## src/rtl/mem_arb_pkg.sv

```systemverilog
`default_nettype none
// ============================================================================
// mem_arb_pkg : shared types and sizing helpers for the memory arbiter
// Rev 1.0
// ============================================================================
package mem_arb_pkg;

    typedef enum logic [1:0] {
        OWN_NONE = 2'd0,
        OWN_I    = 2'd1,
        OWN_D    = 2'd2
    } owner_e;

    typedef enum logic [1:0] {
        ST_IDLE  = 2'd0,
        ST_BURST = 2'd1,
        ST_DONE  = 2'd2
    } state_e;

    // A single-beat line still needs a 1-bit beat index.
    function automatic int beat_w(input int line_words);
        return (line_words > 1) ? $clog2(line_words) : 1;
    endfunction

    function automatic int off_w(input int line_words);
        return $clog2(line_words * 4);
    endfunction

    function automatic int cnt_w(input int max_cnt);
        return (max_cnt > 0) ? $clog2(max_cnt + 1) : 1;
    endfunction

endpackage
`default_nettype wire

```

## src/rtl/arb_priority.sv

```systemverilog
`default_nettype none
// ============================================================================
// arb_priority : D-first selection with a streak counter that forces I through
// Rev 1.0
// ============================================================================
module arb_priority
    import mem_arb_pkg::*;
#(
    parameter int MAX_D_STREAK = 4
) (
    input  logic clk,
    input  logic rst,
    input  logic i_req,
    input  logic d_req,
    input  logic grant_en,
    output logic pick_i,
    output logic pick_d
);

    localparam int             c_cnt_w = cnt_w(MAX_D_STREAK);
    localparam logic [c_cnt_w-1:0] c_max = c_cnt_w'(MAX_D_STREAK);

    logic [c_cnt_w-1:0] r_streak;
    logic               w_d_ok;

    assign w_d_ok = !i_req || (r_streak < c_max);
    assign pick_d = grant_en && d_req && w_d_ok;
    assign pick_i = grant_en && i_req && !pick_d;

    // Only D grants made while I is waiting extend the streak.
    always_ff @(posedge clk) begin
        if (rst) begin
            r_streak <= '0;
        end else if (pick_d) begin
            if (!i_req) begin
                r_streak <= '0;
            end else if (r_streak != c_max) begin
                r_streak <= r_streak + 1'b1;
            end
        end else if (pick_i) begin
            r_streak <= '0;
        end
    end

endmodule
`default_nettype wire

```

## src/rtl/mem_arbiter.sv

```systemverilog
`default_nettype none
// ============================================================================
// mem_arbiter : shares one backing-memory port between I and D line bursts
// Rev 1.0
// ============================================================================
module mem_arbiter
    import mem_arb_pkg::*;
#(
    parameter int ADDR_WIDTH   = 32,
    parameter int DATA_WIDTH   = 32,
    parameter int LINE_WORDS   = 4,
    parameter int MAX_D_STREAK = 4
) (
    input  logic                            clk,
    input  logic                            rst,
    input  logic                            i_req_i,
    input  logic [ADDR_WIDTH-1:0]           i_addr_i,
    output logic                            i_gnt_o,
    output logic                            i_rvalid_o,
    output logic [DATA_WIDTH-1:0]           i_rdata_o,
    output logic                            i_done_o,
    input  logic                            d_req_i,
    input  logic                            d_we_i,
    input  logic [ADDR_WIDTH-1:0]           d_addr_i,
    input  logic [DATA_WIDTH-1:0]           d_wdata_i,
    output logic [beat_w(LINE_WORDS)-1:0]   d_beat_o,
    output logic                            d_gnt_o,
    output logic                            d_rvalid_o,
    output logic [DATA_WIDTH-1:0]           d_rdata_o,
    output logic                            d_done_o,
    output logic                            mem_req_o,
    output logic                            mem_we_o,
    output logic [ADDR_WIDTH-1:0]           mem_addr_o,
    output logic [DATA_WIDTH-1:0]           mem_wdata_o,
    input  logic                            mem_ack_i,
    input  logic [DATA_WIDTH-1:0]           mem_rdata_i,
    output logic                            busy_o
);

    localparam int                    c_beat_w     = beat_w(LINE_WORDS);
    localparam int                    c_off_w      = off_w(LINE_WORDS);
    localparam logic [c_beat_w-1:0]   c_last_beat  = c_beat_w'(LINE_WORDS - 1);
    localparam logic [ADDR_WIDTH-1:0] c_align_mask = ~ADDR_WIDTH'((1 << c_off_w) - 1);

    state_e                  r_state;
    owner_e                  r_owner;
    logic [c_beat_w-1:0]     r_beat;
    logic [ADDR_WIDTH-1:0]   r_base;
    logic                    r_we;
    logic                    r_i_gnt;
    logic                    r_d_gnt;
    logic                    r_i_done;
    logic                    r_d_done;
    logic                    r_busy;

    logic                    w_grant_en;
    logic                    w_pick_i;
    logic                    w_pick_d;
    logic                    w_in_burst;
    logic                    w_rd_beat;
    logic [ADDR_WIDTH-1:0]   w_beat_off;

    assign w_grant_en = (r_state == ST_IDLE);
    assign w_in_burst = (r_state == ST_BURST);
    assign w_rd_beat  = w_in_burst && mem_ack_i && !r_we;
    assign w_beat_off = ADDR_WIDTH'(r_beat) << 2;

    arb_priority #(
        .MAX_D_STREAK (MAX_D_STREAK)
    ) u_arb_priority (
        .clk      (clk),
        .rst      (rst),
        .i_req    (i_req_i),
        .d_req    (d_req_i),
        .grant_en (w_grant_en),
        .pick_i   (w_pick_i),
        .pick_d   (w_pick_d)
    );

    always_ff @(posedge clk) begin
        if (rst) begin
            r_state  <= ST_IDLE;
            r_owner  <= OWN_NONE;
            r_beat   <= '0;
            r_base   <= '0;
            r_we     <= 1'b0;
            r_i_gnt  <= 1'b0;
            r_d_gnt  <= 1'b0;
            r_i_done <= 1'b0;
            r_d_done <= 1'b0;
            r_busy   <= 1'b0;
        end else begin
            r_i_gnt  <= 1'b0;
            r_d_gnt  <= 1'b0;
            r_i_done <= 1'b0;
            r_d_done <= 1'b0;
            case (r_state)
                ST_IDLE: begin
                    if (w_pick_d) begin
                        r_owner <= OWN_D;
                        r_base  <= d_addr_i & c_align_mask;
                        r_we    <= d_we_i;
                        r_d_gnt <= 1'b1;
                        r_busy  <= 1'b1;
                        r_state <= ST_BURST;
                    end else if (w_pick_i) begin
                        r_owner <= OWN_I;
                        r_base  <= i_addr_i & c_align_mask;
                        r_we    <= 1'b0;
                        r_i_gnt <= 1'b1;
                        r_busy  <= 1'b1;
                        r_state <= ST_BURST;
                    end
                end
                ST_BURST: begin
                    if (mem_ack_i) begin
                        if (r_beat == c_last_beat) begin
                            r_beat   <= '0;
                            r_i_done <= (r_owner == OWN_I);
                            r_d_done <= (r_owner == OWN_D);
                            r_state  <= ST_DONE;
                        end else begin
                            r_beat <= r_beat + 1'b1;
                        end
                    end
                end
                ST_DONE: begin
                    r_owner <= OWN_NONE;
                    r_we    <= 1'b0;
                    r_busy  <= 1'b0;
                    r_state <= ST_IDLE;
                end
                default: begin
                    r_state <= ST_IDLE;
                end
            endcase
        end
    end

    assign i_gnt_o     = r_i_gnt;
    assign d_gnt_o     = r_d_gnt;
    assign i_done_o    = r_i_done;
    assign d_done_o    = r_d_done;
    assign busy_o      = r_busy;

    // The memory port is quiet outside BURST so IDLE/DONE never leak stale values.
    assign mem_req_o   = w_in_burst;
    assign mem_we_o    = w_in_burst && r_we;
    assign mem_addr_o  = w_in_burst ? (r_base + w_beat_off) : '0;
    assign mem_wdata_o = w_in_burst ? d_wdata_i : '0;

    assign i_rvalid_o  = w_rd_beat && (r_owner == OWN_I);
    assign i_rdata_o   = i_rvalid_o ? mem_rdata_i : '0;
    assign d_rvalid_o  = w_rd_beat && (r_owner == OWN_D);
    assign d_rdata_o   = d_rvalid_o ? mem_rdata_i : '0;
    assign d_beat_o    = (r_owner == OWN_D) ? r_beat : '0;

endmodule
`default_nettype wire

```

## config.mk

```make
export PLATFORM = ihp-sg13g2
export DESIGN_NAME = mem_arbiter
export DESIGN_NICKNAME = d
export VERILOG_FILES = /design/src/rtl/mem_arb_pkg.sv /design/src/rtl/arb_priority.sv /design/src/rtl/mem_arbiter.sv
export SDC_FILE = /design/constraint.sdc
export NUM_CORES = 1
export LEC_CHECK = 0
export BUFFER_PORTS_ARGS = -buffer_cell sg13g2_buf_2
export CAP_MARGIN = 10
export CELL_PAD_IN_SITES_DETAIL_PLACEMENT = 0
export CELL_PAD_IN_SITES_GLOBAL_PLACEMENT = 1
export CORE_MARGIN = 24
export CORE_UTILIZATION = 31
export DETAILED_ROUTE_END_ITERATION = 12
export PLACE_DENSITY = 0.93
export SETUP_SLACK_MARGIN = 0.4
export SYNTH_ARGS = -nofsm -noshare
export SYNTH_HDL_FRONTEND = slang
export SYNTH_SLANG_ARGS = --single-unit
```

## constraint.sdc

```tcl
create_clock -name clk -period 2.19 [get_ports clk]
set_input_delay 0.219 -clock clk [delete_from_list [all_inputs] [get_ports clk]]
set_output_delay 0.219 -clock clk [all_outputs]
set_load 0.01 [all_outputs]
```

==> metrics.md <==
| Metric | Value |
|---|---|
| Max-fanout violation count | `0` |
| Compound-Gate Fraction of Synth Area | `under 10%` |
| CP max stage cell | `dfrbpq_2` |
| Post-DRT Antenna Nets | `0` |
| VDD IR-drop max | `5377 uV` |
| Max Cap Viol | `0` |
| ANT cells | `0` |
| Rows | `33` |
| Initial antenna violation count | `0` |
| DP HPWL | `about 16 mm` |
| Starting Density | `roughly a third` |
| Leakage | `roughly 560 nW` |
| Count of cell types in the netlist | `26` |
| Final #Nets | `798` |
| Deepest clock path buffer count | `2` |
| P&R area growth vs syn | `54.55%` |
| Clock transition at path regs | `roughly 0.05 ns` |
| Vias | `around 3100` |
| Mux contribution to synthesized area | `about a tenth` |
| Setup TNS | `0 ns` |
| DRC | `0` |
| Core area | `roughly 0.016 mm2` |
| Num CTS Buffers | `9` |
| Final Hold Violating Endpoints | `0` |
| Post-Syn Instances | `~340` |
| Hold Path Class | `primary input to register` |
| Post-route insts no fill | `about 670` |
| Setup crit end kind | `output pin` |
| CP cell instances | `nor2b_2 > nand3b_1 > nor3_2 > buf_1 > buf_1 > and2_1 > buf_2` |
| Pin count of the biggest net entering global routing | `9` |
| Routability congestion estimate | `0.6752` |
| Outcome | `completed` |
| Pre-CTS setup slack | `0.6043 ns` |
| CP Class | `register to output pin` |
| Max Freq | `approximately 0.61 GHz` |
| First-pass GRT wire length | `~25 mm` |
| Most frequent cells in the layout | `buf_2 (269), and2_1 (160), tiehi (43)` |
| Crit path required time | `between 1.5 and 2 ns` |
| Synth Warn # | `1` |
| Initial DRC Count | `84` |
| Root Driver | `buf_4` |
| Largest family of logic cells by synthesized area | `simple AND/OR/NAND/NOR gates` |
| CP peak stage delay | `around 0.23 ns` |
| Most common cell after layout, fill and taps aside | `buf_2` |
| Fillers | `roughly 940` |
| Area share of and/or/nand/nor cells after synthesis | `roughly a third` |
| Min Tclk post-route | `1.630 ns` |
| Die width | `about 180 um` |
| Critical path's top delay family | `simple AND/OR/NAND/NOR gates` |
| Ratio of cells with drive above 1 in the final layout | `between 40% and 50%` |
| WP data arrival | `roughly 1.4 ns` |
| Final setup fails | `0` |
| Core Util, Final | `49.80%` |
| Syn avg cell area | `~15 um2` |
| DRT Pass-1 Iters | `4` |
| Setup WS post-layout | `roughly 0.56 ns` |
| Post-synthesis xor/xnor area fraction | `less than 1%` |
| Tightest Pin Transition | `0.3847 ns` |
| Setup Skew | `between 0.004 and 0.005 ns` |
| Post-Synthesis Cell Area | `0.005209 mm2` |
| CP dominant cell by count | `buf_1` |
| Max Slew Vio Count | `0` |
| RSZ-0062 raised after global routing | `no` |
| Grt ovf | `0` |
| Total Power Consumption | `approximately 1.9 mW` |
| Die area | `around 0.032 mm2` |
| Headroom to the max-slew limit | `~85%` |
| CTS tree | `built` |
| IO Port Bufs | `between 200 and 300` |
| Part of the Yosys area used for sequential elements | `roughly two fifths` |
| Clock Latency Late Sink | `between 0.2 and 0.25 ns` |
| H-tree levels | `3` |
| Die height | `roughly 180 um` |
| Register bit count reported by yosys | `between 40 and 50` |
| Crit path launch type | `register` |
| Final period util | `74.41%` |
| Num ports | `~270` |
| Via count of the first global-routing pass | `around 3300` |
| Via density | `4.714` |
| Pwr dens | `239.7 mW/mm2` |
| Global Route Usage Sum | `around 7.4%` |
| Num Clock Sinks | `43` |
| Routed wire length per instance | `27.42 um` |
| R2r setup slk | `between 0.8 and 0.9 ns` |
| Placed Cells | `650` |
| Critical-path maximum fanout | `8` |
| WL final | `18.29 mm` |
| Tap cells | `0` |
| WP buf/inv | `3` |
==> where the power goes <==
part	switching [mW]	internal, mW
Clock	0.179	0.158
Combinational	0.200	0.225
Sequential	0.0233	1.14
Total	0.403	1.53
==> synthesized netlist by cell type (all sizes together) <==
cell type	n	area, um2
a21o	29	368.3
a21oi	8	78.02
and2	160	1452
and3	2	25.40
buf	24	274.0
dfrbpq	43	2107
inv	4	21.77
mux2	28	508.0
nand2	6	43.55
nand2b	3	27.22
nand3	3	27.22
nand3b	1	12.70
nor2	6	43.55
nor2b	4	39.92
nor3	4	50.80
o21ai	5	45.36
or2	3	27.22
or4	1	14.52
tiehi	1	7.258
tielo	1	7.258
xor2	2	29.03
==> path summary, 6_finish.rpt <==
kind,endpoint,startpoint,cells past startpoint
worst max register to register,r_base[31],r_state[1],5
worst min-delay path,r_we,d_we_i,3
worst min register to register,busy_o,busy_o,2
worst max-delay path,d_rdata_o[19],r_state[0],7
==> worst register-to-register path: stages, from the launching register on <==
cell	delay [ns]
dfrbpq_1	0.22
nor3_1	0.20
and2_1	0.27
buf_1	0.22
buf_1	0.20
a21o_1	0.14
==> cells by family (layout without fill, tap and decap cells) <==
group	Yosys count	count (layout)
buffers and inverters	28	314
xor gates and xnor gates	2	2
and+or+nand+nor	193	193
DFF	43	43
muxes	28	28
AOI/OAI and AO/OA	42	42
other	2	45
==> metrics by stage <==
stage	hold slack (ns)	cell area, um2
floorplan	0.2816	5521
global placement	0.2909	7858
detailed placement	0.3049	7858
CTS	0.1610	8040
global route	0.1460	8050
finish	0.1693	8050
==> metal layers <==
| layer | part of all wire [%] | GRT usage (%) | wire length (um) |
|---|---|---|---|
| Metal5 | 0 | 0 | 0 |
| Metal4 | 0.51 | 0 | 94 |
| Metal3 | 50 | 12.88 | 9134 |
| Metal2 | 50 | 17.10 | 9059 |
==> cell type report <==
| type | instances | area [um2] | share of cell area (%) |
|---|---|---|---|
| Clock inverter | 5 | 27.22 | 0.3381 |
| Inverter | 4 | 21.77 | 0.2705 |
| Multi-Input combinational cell | 265 | 2792 | 34.69 |
| Clock buffer | 9 | 130.6 | 1.623 |
| Timing Repair Buffer | 296 | 2644 | 32.84 |
| Tie cell | 45 | 326.6 | 4.057 |
| Sequential cell | 43 | 2108 | 26.19 |
==> sequential cells by signal (all words and copies together) (netlist names) <==
signal                   count
busy_o                       1
r_beat                       2
r_owner                      2
i_done_o                     1
d_gnt_o                      1
r_we                         1
r_base                      28
u_arb_priority.r_streak      3
r_state                      2
d_done_o                     1
i_gnt_o                      1
==> timing repair <==
item	in CTS	in global routing
hold buffers	0	0
pin swaps	2	0
resized for setup	1	6
setup endpoints to repair	34	41
setup buffers	3	0
Power figures use the tool's default switching activity.
